$ cat src/rtl/pipe_hazard_ctrl_if.sv
// ID-stage hazard bus: decoded source/destination info in, stall/bubble/flush/forward controls out.
interface pipe_hazard_ctrl_if #(
    parameter int unsigned REG_AW = 5
);
    localparam int unsigned FWD_W = 2;
    localparam int unsigned CNT_W = 16;

    logic              id_valid;
    logic [REG_AW-1:0] id_rs1;
    logic [REG_AW-1:0] id_rs2;
    logic              id_rs1_used;
    logic              id_rs2_used;
    logic [REG_AW-1:0] id_rd;
    logic              id_wr;
    logic              id_load;
    logic              br_taken;
    logic              stall;
    logic              bubble;
    logic              flush;
    logic [FWD_W-1:0]  fwd_a;
    logic [FWD_W-1:0]  fwd_b;
    logic [CNT_W-1:0]  stall_cnt;

    modport master (
        output id_valid, id_rs1, id_rs2, id_rs1_used, id_rs2_used,
               id_rd, id_wr, id_load, br_taken,
        input  stall, bubble, flush, fwd_a, fwd_b, stall_cnt
    );

    modport slave (
        input  id_valid, id_rs1, id_rs2, id_rs1_used, id_rs2_used,
               id_rd, id_wr, id_load, br_taken,
        output stall, bubble, flush, fwd_a, fwd_b, stall_cnt
    );
endinterface

$ cat src/rtl/pipe_hazard_ctrl.sv
// RAW hazard detection and operand-forwarding select for an in-order pipeline.
// Tracks in-flight writers after ID in a shift register; decisions are same-cycle.
module pipe_hazard_ctrl #(
    parameter int unsigned REG_AW = 5,
    parameter int unsigned STAGES = 3,
    parameter bit          FWD_EN = 1'b1
) (
    input  logic              clk,
    input  logic              rst,
    pipe_hazard_ctrl_if.slave bus
);
    localparam int unsigned CNT_W = 16;
    localparam int unsigned FWD_W = 2;
    localparam logic [FWD_W-1:0] SRC_RF    = FWD_W'(0);
    localparam logic [FWD_W-1:0] SRC_EXMEM = FWD_W'(1);
    localparam logic [FWD_W-1:0] SRC_MEMWB = FWD_W'(2);

    typedef struct packed {
        logic              valid;
        logic              wr;
        logic              load;
        logic [REG_AW-1:0] rd;
    } slot_t;

    slot_t            slot_q [STAGES];
    slot_t            slot_in;
    logic             raw_any;
    logic             raw_hz;
    logic             stall_c;
    logic             bubble_c;
    logic [FWD_W-1:0] fwd_a_c;
    logic [FWD_W-1:0] fwd_b_c;
    logic [CNT_W-1:0] stall_cnt_q;

    // r0 is hardwired zero, so it never creates a dependency
    function automatic logic src_match(input logic used, input logic [REG_AW-1:0] src,
                                       input slot_t e);
        return used && (src != '0) && e.valid && e.wr && (e.rd == src);
    endfunction

    // Hazard and forward-select decode against the in-flight slots
    always_comb begin
        raw_any = 1'b0;
        fwd_a_c = SRC_RF;
        fwd_b_c = SRC_RF;
        if (FWD_EN) begin
            raw_any = slot_q[0].load &&
                      (src_match(bus.id_rs1_used, bus.id_rs1, slot_q[0]) ||
                       src_match(bus.id_rs2_used, bus.id_rs2, slot_q[0]));
            if (src_match(bus.id_rs1_used, bus.id_rs1, slot_q[0]))
                fwd_a_c = SRC_EXMEM;
            else if (src_match(bus.id_rs1_used, bus.id_rs1, slot_q[1]))
                fwd_a_c = SRC_MEMWB;
            if (src_match(bus.id_rs2_used, bus.id_rs2, slot_q[0]))
                fwd_b_c = SRC_EXMEM;
            else if (src_match(bus.id_rs2_used, bus.id_rs2, slot_q[1]))
                fwd_b_c = SRC_MEMWB;
        end else begin
            // last slot writes the register file before ID reads it
            for (int unsigned i = 0; i < STAGES - 1; i++) begin
                if (src_match(bus.id_rs1_used, bus.id_rs1, slot_q[i]) ||
                    src_match(bus.id_rs2_used, bus.id_rs2, slot_q[i]))
                    raw_any = 1'b1;
            end
        end
    end

    // Pipeline control; a taken branch overrides the stall and squashes ID
    always_comb begin
        raw_hz   = raw_any && bus.id_valid;
        stall_c  = raw_hz && !bus.br_taken;
        bubble_c = raw_hz || bus.br_taken || !bus.id_valid;
        slot_in  = '0;
        if (!bubble_c) begin
            slot_in.valid = bus.id_valid;
            slot_in.wr    = bus.id_wr;
            slot_in.load  = bus.id_load;
            slot_in.rd    = bus.id_rd;
        end
    end

    // In-flight tracker and saturating stall counter
    always_ff @(posedge clk) begin
        if (rst) begin
            for (int unsigned i = 0; i < STAGES; i++)
                slot_q[i] <= '0;
            stall_cnt_q <= '0;
        end else begin
            slot_q[0] <= slot_in;
            for (int unsigned i = 1; i < STAGES; i++)
                slot_q[i] <= slot_q[i-1];
            if (stall_c && (stall_cnt_q != '1))
                stall_cnt_q <= stall_cnt_q + CNT_W'(1);
        end
    end

    assign bus.stall     = stall_c;
    assign bus.bubble    = bubble_c;
    assign bus.flush     = bus.br_taken;
    assign bus.fwd_a     = fwd_a_c;
    assign bus.fwd_b     = fwd_b_c;
    assign bus.stall_cnt = stall_cnt_q;
endmodule

$ cat src/flat_wrapper.sv
// flat-port wrapper written by rule: the top's interface ports become plain ports
module pipe_hazard_ctrl_flat 
#(
    parameter int unsigned REG_AW = 5,
    parameter int unsigned STAGES = 3,
    parameter bit          FWD_EN = 1'b1
)
  (clk, rst, bus_id_valid, bus_id_rs1, bus_id_rs2, bus_id_rs1_used, bus_id_rs2_used, bus_id_rd, bus_id_wr, bus_id_load, bus_br_taken, bus_stall, bus_bubble, bus_flush, bus_fwd_a, bus_fwd_b, bus_stall_cnt);
  pipe_hazard_ctrl_if #(.REG_AW(REG_AW)) bus_i ();
  input  logic clk;
  input  logic rst;
  input wire logic [$bits(bus_i.id_valid)-1:0] bus_id_valid;
  input wire logic [$bits(bus_i.id_rs1)-1:0] bus_id_rs1;
  input wire logic [$bits(bus_i.id_rs2)-1:0] bus_id_rs2;
  input wire logic [$bits(bus_i.id_rs1_used)-1:0] bus_id_rs1_used;
  input wire logic [$bits(bus_i.id_rs2_used)-1:0] bus_id_rs2_used;
  input wire logic [$bits(bus_i.id_rd)-1:0] bus_id_rd;
  input wire logic [$bits(bus_i.id_wr)-1:0] bus_id_wr;
  input wire logic [$bits(bus_i.id_load)-1:0] bus_id_load;
  input wire logic [$bits(bus_i.br_taken)-1:0] bus_br_taken;
  output wire logic [$bits(bus_i.stall)-1:0] bus_stall;
  output wire logic [$bits(bus_i.bubble)-1:0] bus_bubble;
  output wire logic [$bits(bus_i.flush)-1:0] bus_flush;
  output wire logic [$bits(bus_i.fwd_a)-1:0] bus_fwd_a;
  output wire logic [$bits(bus_i.fwd_b)-1:0] bus_fwd_b;
  output wire logic [$bits(bus_i.stall_cnt)-1:0] bus_stall_cnt;
  assign bus_i.id_valid = bus_id_valid;
  assign bus_i.id_rs1 = bus_id_rs1;
  assign bus_i.id_rs2 = bus_id_rs2;
  assign bus_i.id_rs1_used = bus_id_rs1_used;
  assign bus_i.id_rs2_used = bus_id_rs2_used;
  assign bus_i.id_rd = bus_id_rd;
  assign bus_i.id_wr = bus_id_wr;
  assign bus_i.id_load = bus_id_load;
  assign bus_i.br_taken = bus_br_taken;
  assign bus_stall = bus_i.stall;
  assign bus_bubble = bus_i.bubble;
  assign bus_flush = bus_i.flush;
  assign bus_fwd_a = bus_i.fwd_a;
  assign bus_fwd_b = bus_i.fwd_b;
  assign bus_stall_cnt = bus_i.stall_cnt;
  pipe_hazard_ctrl #(.REG_AW(REG_AW), .STAGES(STAGES), .FWD_EN(FWD_EN)) u_core (.clk(clk), .rst(rst), .bus(bus_i));
endmodule
$ cat config.mk
export PLATFORM = ihp-sg13g2
export DESIGN_NAME = pipe_hazard_ctrl_flat
export DESIGN_NICKNAME = d
export VERILOG_FILES = /design/src/rtl/pipe_hazard_ctrl_if.sv /design/src/rtl/pipe_hazard_ctrl.sv /design/src/flat_wrapper.sv
export SDC_FILE = /design/constraint.sdc
export NUM_CORES = 1
export LEC_CHECK = 0
export CAP_MARGIN = 15
export CORE_AREA = 20 20 106 109
export CTS_CLUSTER_DIAMETER = 30
export DETAILED_ROUTE_END_ITERATION = 7
export DIE_AREA = 0 0 126 129
export DONT_BUFFER_PORTS = 1
export SLEW_MARGIN = 0
export SYNTH_ARGS = -nofsm -noshare
export SYNTH_HDL_FRONTEND = slang
export SYNTH_SLANG_ARGS = --single-unit
$ cat constraint.sdc
create_clock -name clk -period 4.05 [get_ports clk]
set_clock_uncertainty 0.1 [all_clocks]
set_input_delay 0.81 -clock clk [delete_from_list [all_inputs] [get_ports clk]]
set_output_delay 0.81 -clock clk [all_outputs]
set_load 0.01 [all_outputs]
======== Word-level counts from Yosys, hierarchy flattened ========
Memory sizes are Yosys's and may differ from the RTL's.
Cells that the tools add are included.
word-level totals
  word-level logic and storage cells ...... 47
  output and inout bits ................... 23
  register bits ........................... 16
  input bits .............................. 23
  bits in writable memories ............... 24
  memories kept ........................... 1
memory list
  name           depth  width  rd ports  clocked after Yosys merged registers in  wr ports  RTL line                text
  u_core.slot_q  3      8      2         0                                        3         pipe_hazard_ctrl.sv:25  slot_t slot_q [STAGES];
operators by class
  add/sub/neg operators ................... 1
  bitwise logic cells ..................... 3
  equality and inequality tests ........... 5
  multiplexer cells ....................... 11
  reductions and logical operators ........ 25
operators by type and width
  kind                     number
  $mux W8                  4
  $eq A5 B5 Y1             4
  $logic_and A1 B1 Y1      18
  $add A16 B1 Y16 const B  1
  $ne A16 B16 Y1 const B   1
  $reduce_bool A5 Y1       2
  $mux W2                  4
  $logic_or A1 B1 Y1       3
  $mux W1                  3
  $or A1 B1 Y1             3
  $logic_not A1 Y1         2

======== Depth between registers and ports, before layout ========
Gate-level depths: netlist (run 1).
  depth in word-level cells ............... 12
  depth in mapped cells ................... 6
  mapped depth without buffers ............ 5

======== Worst setup path after synthesis (run 1) ========
No wires, ideal clock.
  path type ............................... in2out
  start ................................... input port bus_id_rs1[4]
  end ..................................... output port bus_bubble
  stages .................................. 5
  required time ........................... 3.140 ns
  slack ................................... 1.644 ns
  path buffers ............................ 1
  data arrival time ....................... 1.496 ns
  cell sequence ........................... xor2_1 > nor4_1 > a22oi_1 > o21ai_1 > buf_1
between the ends
  longest elaborated chain between the ends .. 10
  elaborated cells between the ends (all ways) .. 11
  those cells by class .................... eq/ne: 1; reduce/logical: 10
ends and longest elaborated chain
  what                                  RTL line                text
  from (decl)                           flat_wrapper.sv:13      input wire logic [$bits(bus_i.id_rs1)-1:0] bus_id_rs1;
  $reduce_bool A5 Y1                    pipe_hazard_ctrl.sv:38  return used && (src != '0) && e.valid && e.wr && (e.rd == src);
  $logic_and A1 B1 Y1 (3 in series)     pipe_hazard_ctrl.sv:38
  $logic_and A1 B1 Y1 (*)               pipe_hazard_ctrl.sv:38
  $logic_or A1 B1 Y1 (*)                pipe_hazard_ctrl.sv:48  (src_match(bus.id_rs1_used, bus.id_rs1, slot_q[0]) ||
  $logic_and A1 B1 Y1 (*)               pipe_hazard_ctrl.sv:47  raw_any = slot_q[0].load &&
  $logic_and A1 B1 Y1 (*)               pipe_hazard_ctrl.sv:70  raw_hz = raw_any && bus.id_valid;
  $logic_or A1 B1 Y1 (*) (2 in series)  pipe_hazard_ctrl.sv:72  bubble_c = raw_hz || bus.br_taken || !bus.id_valid;
  to (decl)                             flat_wrapper.sv:22      output wire logic [$bits(bus_i.bubble)-1:0] bus_bubble;
Every way passes the cells marked *; elsewhere a longest branch is shown, timed or not.

======== Worst setup path in the final report (run 1) ========
Ends and elaborated chain as after synthesis.

==> results_dict.tcl, run 1 <==
set metrics [dict create \
    outcome "finished, final reports clean" \
    grt_pass1_wl_mm 9.007 \
    min_from "u_core.slot_q[0][2]$_SDFF_PP0_" \
    crit_family "compound AO/OA/AOI/OAI gates" \
    grt-ovfl-total 0 \
    power_density_mw_per_mm2 165.5 \
    fillers 428 \
    drive_gt1_share_pct 5.882 \
    netlist_area_mm2 0.003248 \
    cts-htree-levels 3 \
    final_area_mm2 0.003563 \
    fp.dieW_um 126 \
    die_h_um 129 \
    globalplace.congestion 0.5131 \
    grt_pass1_vias 1392 \
    setup_viol 0 \
    first_pass_iters 4 \
    yosys_warnings 1 \
    tns_ns 0 \
    vias_per_cell 5.618 \
    wl_metal3_mm 2.656 \
    internal_power_uw 507.6 \
    period_share_pct 64.29 \
    io_pins 46 \
    cp_max_fo 5 \
    clk_latency_ns 0.22 \
    timing.final.hold_violations 0 \
    start_util_pct 45.71 \
    grt_max_degree 41 \
    synth_area_leaders "dfrbpq_1 47%, xor2_1 6.7%, mux2_1 6.1%" \
    worstMarginPinSlew_ns 0.2854 \
    wire_per_inst_um 24.14 \
    synth_cells 202 \
    root_buffer "buf_4" \
    cap_violations 0 \
    numCtsBuffers 9 \
    cts_tree "built" \
    post_cts_resized 0 \
    critical_path_class "input pin to primary output" \
    crit_start "bus_id_rs1[4]" \
    worstReg2RegStart "u_core.slot_q[0][4]$_SDFF_PP0_" \
    synth_top_area_share_pct 46.76 \
    core-area_mm2 0.007105 \
    area_delta_synth_final_pct 9.721 \
    crit_arrival_ns 1.69 \
    vias 1337 \
    slew-limit-headroom_pct 88.62 \
    ys_seq_area_share_pct 46.76 \
    drv_fanout 0 \
    synth_cell_types 31 \
    wl_metal4_um 85 \
    clk_path_buf_depth 2 \
    netSwitchingFraction_pct 13.89 \
    cpPeakStageDelay_ns 0.21 \
    rsz0062_at_grt "no" \
    postLayoutCoreUtil_pct 50.15 \
    p_leak_nw 228.1 \
    diodes 0 \
    die_area_mm2 0.01625 \
    antenna_found_initial 0 \
    n_tap_cell 0 \
    place_area_mm2 0.003427 \
    worstPathCellList "xor2_1, nor4_1, a22oi_1, buf_1, o21ai_1" \
    crit_path_top_delay_cell "nor4_1" \
    min_path_type "flip-flop to flip-flop" \
    drc 0 \
    grtUsageTotal_pct 5.178 \
    clkTransAtPathRegs_ns 0.04 \
    seqPwrFrac_pct 71.2 \
    drt-metal2-wl_mm 3.002 \
    synth_top_area_cell "dfrbpq_1" \
    dr.first_iter.drc_count 45 \
    power_frac_comb_pct 3.2 \
    slew_viol_final 0 \
    fin_nets 262 \
    endpoint_kind "primary output" \
    dpl.hpwl_mm 4.564 \
    cp_num_buf_inv 1 \
    critPathLaunchType "input pin" \
    core.rowCount 22 \
    p_sw_uw 81.93 \
    yosys_register_bits 31 \
    max_freq_mhz 384.1 \
    ir_drop_mv 1.244 \
    power_frac_clock_pct 25.7 \
    period_needed_ns 2.604 \
    final_antenna_net_count 0 \
    postCtsHoldBufs 0 \
    routed_wl_mm 5.745 \
    required_ns 3.14 \
    post_cts.repair.setup_buffers 0 \
    io_buffers 0 \
    clkSinkCount 31 \
    syn_avg_cell_area_um2 16.08 \
]
[layer usage]
metal	up-vias	part of all wire (%)	global-route usage, %
Metal2	572	52	12.90
Metal3	13	46	8.308
Metal4	0	1.5	0.1497
Metal1	752	-	-
Metal5	-	0	0
[cells in the mapped netlist]
master    number
dfrbpq_1      31
inv_1         19
nor2_1        19
nor2b_1       16
xor2_1        15
nor4_1        14
nor3_1        12
mux2_1        11
nand2_1       10
nand3_1        9
buf_1          6
nand4_1        6
o21ai_1        6
and2_1         4
xnor2_1        3
a21oi_1        2
a221oi_1       2
and4_1         2
or2_1          2
or4_1          2
a21o_1         1
a22oi_1        1
and3_1         1
buf_2          1
buf_4          1
nor2b_2        1
nor3_2         1
nor4_2         1
or2_2          1
or3_2          1
tiehi          1
[worst register-to-register path, delay by kind of cell (launching register included)]
| kind | cells | stage delay [ns] |
|---|---|---|
| AO/OA/AOI/OAI | 1 | 0.21 |
| XOR/XNOR | 1 | 0.11 |
| buffers and inverters | 2 | 0.31 |
| flip-flops | 1 | 0.21 |
| multiplexers | 1 | 0.21 |
| AND/OR/NAND/NOR | 2 | 0.45 |
[final cells by class]
class / count / area, um2 / share of cell area [%]
timing repair buffer: 4 / 29.03 / 0.8147
clock inverter: 1 / 5.443 / 0.1527
inverter: 19 / 103.4 / 2.902
sequential: 31 / 1519 / 42.62
tie: 31 / 225.0 / 6.314
multi-input combinational: 143 / 1551 / 43.53
clock buffer: 9 / 130.6 / 3.666
[final timing paths]
kind	end	slack, ns	cells past startpoint
max	bus_bubble	1.45	5
min reg2reg	u_core.slot_q[0][10]$_SDFF_PP0_	0.21	1
max reg2reg	u_core.bus.stall_cnt[5]$_SDFFE_PP0P_	2.33	7
min	u_core.slot_q[0][10]$_SDFF_PP0_	0.21	1
[placed cells by master, fill, tap and decap left out]
master / count
or2_1: 2
or3_2: 1
nand4_1: 6
or2_2: 1
a21o_1: 1
a22oi_1: 1
tiehi: 31
mux2_1: 11
inv_1: 20
nor4_2: 1
nand2_1: 10
nor4_1: 14
or4_1: 2
nand3_1: 9
nor2_1: 19
nor2b_2: 1
and2_1: 4
and3_1: 1
o21ai_1: 6
nor3_2: 1
nor3_1: 12
xor2_1: 15
dfrbpq_1: 31
buf_1: 4
xnor2_1: 3
buf_4: 9
a221oi_1: 2
and4_1: 2
nor2b_1: 16
a21oi_1: 2
[power by group through the flow]
stage | logic [mW] | clock network [mW] | registers (mW)
after CTS | 0.0183 | 0.158 | 0.420
after global placement | 0.0179 | 0 | 0.424
after floorplan | 0.0190 | 0 | 0.424
final | 0.0187 | 0.151 | 0.420
after detailed placement | 0.0182 | 0 | 0.424
after global routing | 0.0216 | 0.170 | 0.420
[through the flow]
stage | instances | hold slack, ns | setup slack [ns] | total power [mW]
4_1_cts | 238 | 0.2148 | 1.430 | 0.5963
2_1_floorplan | 232 | 0.1781 | 1.644 | 0.4425
6_report | 238 | 0.2120 | 1.446 | 0.5897
3_5_place_dp | 228 | 0.2088 | 1.427 | 0.4426
3_3_place_gp | 228 | 0.2079 | 1.447 | 0.4422
5_1_grt | 238 | 0.2375 | 1.313 | 0.6112
[sequential cells by signal, summed over array words and instances, names as in the netlist]
| register | count |
|---|---|
| u_core.bus.stall_cnt | 16 |
| u_core.slot_q | 15 |
[cell families (layout without fill, tap and decap cells)]
kind of cell	Yosys count	count (layout)	share of synthesized area [%]
AO/OA/AOI/OAI	12	12	3.854
XOR/XNOR	18	18	8.045
buffers and inverters	27	33	5.251
flip-flops	31	31	46.76
multiplexers	11	11	6.145
other	1	31	0.2235
AND/OR/NAND/NOR	102	102	29.72
Power figures use the tool's default switching activity.
==> inputs of run 2 (changes only) <==
Clock period 4.05 ns to 2.6 ns, I/O delays scaled along.
==> run 2 against run 1 <==
  * Die area stayed put
  * Sequential power is 56% higher
  * Critical path type unchanged
  * Worst hold slack worse by 0.0045 ns
  * Wire length is 0.16% higher
  * Sequential share of layout area stayed put
  * Non-clock buffer count stayed put
  * Via count is 1.3% higher
  * Worst setup slack worse by 0.73 ns
==> results_dict.tcl, run 2 (synthesis results as in run 1) <==
set metrics [dict create \
    die_h_um 129 \
    power_frac_comb_pct 3.2 \
    slew-limit-headroom_pct 90.00 \
    io_buffers 0 \
    area_delta_synth_final_pct 9.721 \
    postCtsHoldBufs 0 \
    p_sw_uw 128.7 \
    min_to "u_core.slot_q[0][15]$_SDFF_PP0_" \
    io_pins 46 \
    post_cts_resized 0 \
    multi_input_area_mm2 0.001551 \
    final_antenna_net_count 0 \
    largest_reg_flops 16 \
    timing.final.hold_violations 0 \
    worstReg2RegStart "u_core.slot_q[0][4]$_SDFF_PP0_" \
    slew_viol_final 0 \
    crit_arrival_ns 1.26 \
    p_leak_nw 230.5 \
    post_cts.repair.setup_buffers 0 \
    setup_slack_ns 0.7179 \
    clk_path_buf_depth 2 \
    grt-ovfl-total 0 \
    start_util_pct 45.71 \
    core-area_mm2 0.007105 \
    fin_nets 262 \
    required_ns 1.98 \
    drive_gt1_share_pct 5.882 \
    clk_latency_ns 0.22 \
    cp_num_buf_inv 0 \
    vias_per_cell 5.689 \
    cpPeakStageDelay_ns 0.24 \
    diodes 0 \
    p_total_uw 919.6 \
    wire_per_inst_um 24.18 \
    cp_max_fo 3 \
    first_pass_iters 4 \
    internal_power_uw 790.6 \
    fp.dieW_um 126 \
    grt_pass1_wl_mm 8.719 \
    cts_tree "built" \
    ff2ff_path_depth 7 \
    drc 0 \
    power_density_mw_per_mm2 258.1 \
    critical_path_class "input pin to primary output" \
    globalplace.congestion 0.5121 \
    min_from "u_core.slot_q[0][7]$_SDFF_PP0_" \
    setup_viol 0 \
    endpoint_kind "primary output" \
    max_freq_mhz 531.3 \
    min_path_type "flip-flop to flip-flop" \
    rsz0062_at_grt "no" \
    dr.first_iter.drc_count 57 \
    die_area_mm2 0.01625 \
    root_buffer "buf_4" \
    drv_fanout 0 \
    grt_max_degree 41 \
    cts-htree-levels 3 \
    crit_path_top_delay_cell "nor4_1" \
    grtUsageTotal_pct 5.089 \
    critPathLaunchType "input pin" \
    worstMarginPinSlew_ns 0.2507 \
    r2r_slack_ns 0.88 \
    routed_wl_mm 5.754 \
    n_tap_cell 0 \
    fin_hold_ws_ns 0.2075 \
    grt_pass1_vias 1375 \
    period_needed_ns 1.882 \
    most-common-layout-cells "31 x dfrbpq_1, 31 x tiehi, 20 x inv_1" \
    dp_worst_setup_slack_ns 0.5775 \
    vias 1354 \
    ir_drop_mv 3.457 \
    numCtsBuffers 9 \
    tns_ns 0 \
    worstPathCellList "xor2_1, nor4_1, a22oi_1, o21ai_1" \
    antenna_found_initial 0 \
    seqPwrFrac_pct 71.1 \
    regArea_mm2 0.001519 \
    power_frac_clock_pct 25.7 \
    cap_violations 0 \
    netSwitchingFraction_pct 14.00 \
    clkTransAtPathRegs_ns 0.04 \
    fillers 416 \
    dpl.hpwl_mm 4.619 \
    hold_path_depth 1 \
    r2r_end "u_core.bus.stall_cnt[6]$_SDFFE_PP0P_" \
    outcome "finished, final reports clean" \
    period_share_pct 72.39 \
    crit_family "compound AO/OA/AOI/OAI gates" \
    clkSinkCount 31 \
    core.rowCount 22 \
]
[run 2: cell counts in the layout (fill, tap and decap cells not counted)]
Identical to the previous run, type by type.
[run 2: cell type report]
type / count / share of cell area (%)
sequential: 31 / 42.62
tie: 31 / 6.314
inverter: 19 / 2.902
timing repair buffer: 4 / 0.8147
multi-input combinational: 143 / 43.53
clock inverter: 1 / 0.1527
clock buffer: 9 / 3.666
[run 2: per-stage QoR]
step                      util, %  cells  area (um2)
after global routing        50.15    238        3563
after global placement      48.24    228        3427
after CTS                   50.15    238        3563
after detailed placement    48.24    228        3427
after floorplan                 -    232        3466
final                       50.15    238        3563
[run 2: worst max-delay path by stage]
stage	from	to	slack, ns	cells after the start
5_1_grt	bus_id_rs2[3]	bus_bubble	0.56	4
6_report	bus_id_rs1[4]	bus_bubble	0.72	4
3_5_place_dp	bus_id_rs1[4]	u_core.bus.stall_cnt[6]$_SDFFE_PP0P_	0.58	7
2_1_floorplan	bus_id_rs1[4]	bus_bubble	0.77	5
4_1_cts	bus_id_rs1[4]	bus_bubble	0.70	4
3_3_place_gp	bus_id_rs1[4]	u_core.bus.stall_cnt[6]$_SDFFE_PP0P_	0.65	7
[run 2: per-layer routing]
| layer | up-vias | routed length (um) | track usage, % |
|---|---|---|---|
| Metal5 | - | 0 | 0 |
| Metal4 | 0 | 42 | 0 |
| Metal3 | 8 | 2598 | 8.484 |
| Metal2 | 592 | 3113 | 12.40 |
| Metal1 | 754 | - | - |
[run 2: power groups by stage]
| stage | registers [mW] | clock network (mW) | logic, mW |
|---|---|---|---|
| after floorplan | 0.660 | 0 | 0.0295 |
| after CTS | 0.654 | 0.246 | 0.0288 |
| after detailed placement | 0.661 | 0 | 0.0287 |
| final | 0.654 | 0.236 | 0.0297 |
| after global placement | 0.661 | 0 | 0.0279 |
| after global routing | 0.654 | 0.261 | 0.0337 |
==> inputs of run 3 (changes only) <==
Clock period 2.6 ns to 1.8 ns, I/O delays scaled along.
==> run 3 against run 2 <==
  * Register-to-register slack got worse by 0.66 ns
  * Non-clock buffer count rose by 3
  * Sequential share of layout area down 0.30 points
  * Cell area up 0.71%
==> results_dict.tcl, run 3 (synthesis results as in run 1) <==
set metrics [dict create \
    outcome "finished, final reports clean" \
    final_antenna_net_count 0 \
    clkSinkCount 31 \
    clk_latency_ns 0.22 \
    n_tap_cell 0 \
    diodes 0 \
    p_leak_nw 229.3 \
    io_pins 46 \
    power_density_mw_per_mm2 369.1 \
    p_total_mw 1.325 \
    post_cts.repair.setup_buffers 0 \
    worstMarginPinSlew_ns 0.2586 \
    p_sw_uw 182.4 \
    setup_viol 0 \
    area_delta_synth_final_pct 10.50 \
    rsz0062_at_grt "no" \
    grt-ovfl-total 0 \
    internal_power_mw 1.142 \
    cts-htree-levels 3 \
    wire_per_inst_um 23.76 \
    place_inst 231 \
    seqPwrFrac_pct 71.3 \
    slew-limit-headroom_pct 89.69 \
    first_pass_iters 4 \
    slew_viol_final 0 \
    multi_input_area_mm2 0.001555 \
    required_ns 1.34 \
    io_buffers 0 \
    endpoint_kind "primary output" \
    vias_per_cell 5.822 \
    root_buffer "buf_4" \
    critical_path_class "flip-flop to primary output" \
    cts_tree "built" \
    globalplace.congestion 0.5114 \
    drive_gt1_share_pct 6.224 \
    core-area_mm2 0.007105 \
    power_frac_clock_pct 25.5 \
    cp_max_fo 6 \
    largest_reg_flops 16 \
    start_util_pct 45.71 \
    crit_arrival_ns 1.17 \
    fin_nets 265 \
    core.rowCount 22 \
    dr.first_iter.drc_count 46 \
    dpl.hpwl_mm 4.530 \
    grt_pass1_vias 1470 \
    clk_path_buf_depth 2 \
    r2r_slack_ns 0.22 \
    numCtsBuffers 9 \
    period_needed_ns 1.627 \
    antenna_found_initial 0 \
    grt_max_degree 41 \
    die_h_um 129 \
    fillers 419 \
    fp.dieW_um 126 \
    max_freq_mhz 614.6 \
    fin_hold_ws_ns 0.09766 \
    routed_wl_mm 5.726 \
    timing.final.hold_violations 0 \
    fin_cells 241 \
    vias 1403 \
    power_frac_comb_pct 3.2 \
    netSwitchingFraction_pct 13.77 \
    period_share_pct 90.40 \
    drv_fanout 0 \
    min_path_type "input pin to flip-flop" \
    most-common-layout-cells "31 x dfrbpq_1, 31 x tiehi, 20 x inv_1" \
    regArea_mm2 0.001519 \
    drc 0 \
    grt_pass1_wl_mm 9.079 \
    clkTransAtPathRegs_ns 0.04 \
    grtUsageTotal_pct 5.216 \
    die_area_mm2 0.01625 \
    tns_ns 0 \
    critPathLaunchType "flip-flop" \
    ir_drop_mv 4.272 \
    cap_violations 0 \
]
## run 3: cell count changes in the layout (fill, tap and decap cells not counted)
cell and change:
buf_1 +3, nor2_2 +1, nor2_1 -1
## run 3: path summary, 6_finish.rpt
path,from,to,depth (start not counted)
max reg2reg,u_core.bus.stall_cnt[4]$_SDFFE_PP0P_,u_core.bus.stall_cnt[10]$_SDFFE_PP0P_,5
max,u_core.slot_q[0][4]$_SDFF_PP0_,bus_stall,5
min reg2reg,u_core.slot_q[0][7]$_SDFF_PP0_,u_core.slot_q[0][15]$_SDFF_PP0_,1
min,rst,u_core.slot_q[0][15]$_SDFF_PP0_,1
## run 3: stage by stage
| stage | cell area [um2] | setup WS [ns] | util (%) |
|---|---|---|---|
| after floorplan | 3466 | 0.2943 | - |
| after global placement | 3449 | 0.1458 | 48.54 |
| after detailed placement | 3449 | 0.1355 | 48.54 |
| after CTS | 3585 | 0.09488 | 50.46 |
| after global routing | 3589 | 0.04325 | 50.51 |
| final | 3589 | 0.1728 | 50.51 |
## run 3: area by class of cell
class | instances | share of cell area (%)
clock buffers | 9 | 3.640
tie cells | 31 | 6.269
repair buffers | 7 | 1.416
multi-input cells | 143 | 43.33
flip-flops and latches | 31 | 42.32
inverters | 19 | 2.882
clock inverters | 1 | 0.1517
## run 3: power groups by stage
stage / Combinational (mW) / Sequential (mW) / Clock, mW
after floorplan: 0.0427 / 0.953 / 0
after global placement: 0.0404 / 0.955 / 0
after detailed placement: 0.0410 / 0.955 / 0
after CTS: 0.0411 / 0.944 / 0.353
after global routing: 0.0483 / 0.944 / 0.382
final: 0.0422 / 0.944 / 0.338
## run 3: per-layer routing
layer	share of wire [%]	routed length, um	track usage [%]	up-vias
Metal3	45	2582	8.505	25
Metal4	1.9	110	0.1796	0
Metal1	-	-	-	765
Metal5	0	0	0	-
Metal2	53	3034	12.78	613
## run 3: what timing repair did
| item | CTS | global route |
|---|---|---|
| hold buffers | 0 | 0 |
| resized for setup | 0 | 1 |
| endpoints found under the setup margin | 0 | 1 |
## run 3: worst max-delay path: stages (launching register included)
cell	delay, ns
dfrbpq_1	0.21
xor2_1	0.11
nor4_1	0.21
a22oi_1	0.17
buf_1	0.15
nor2_2	0.10
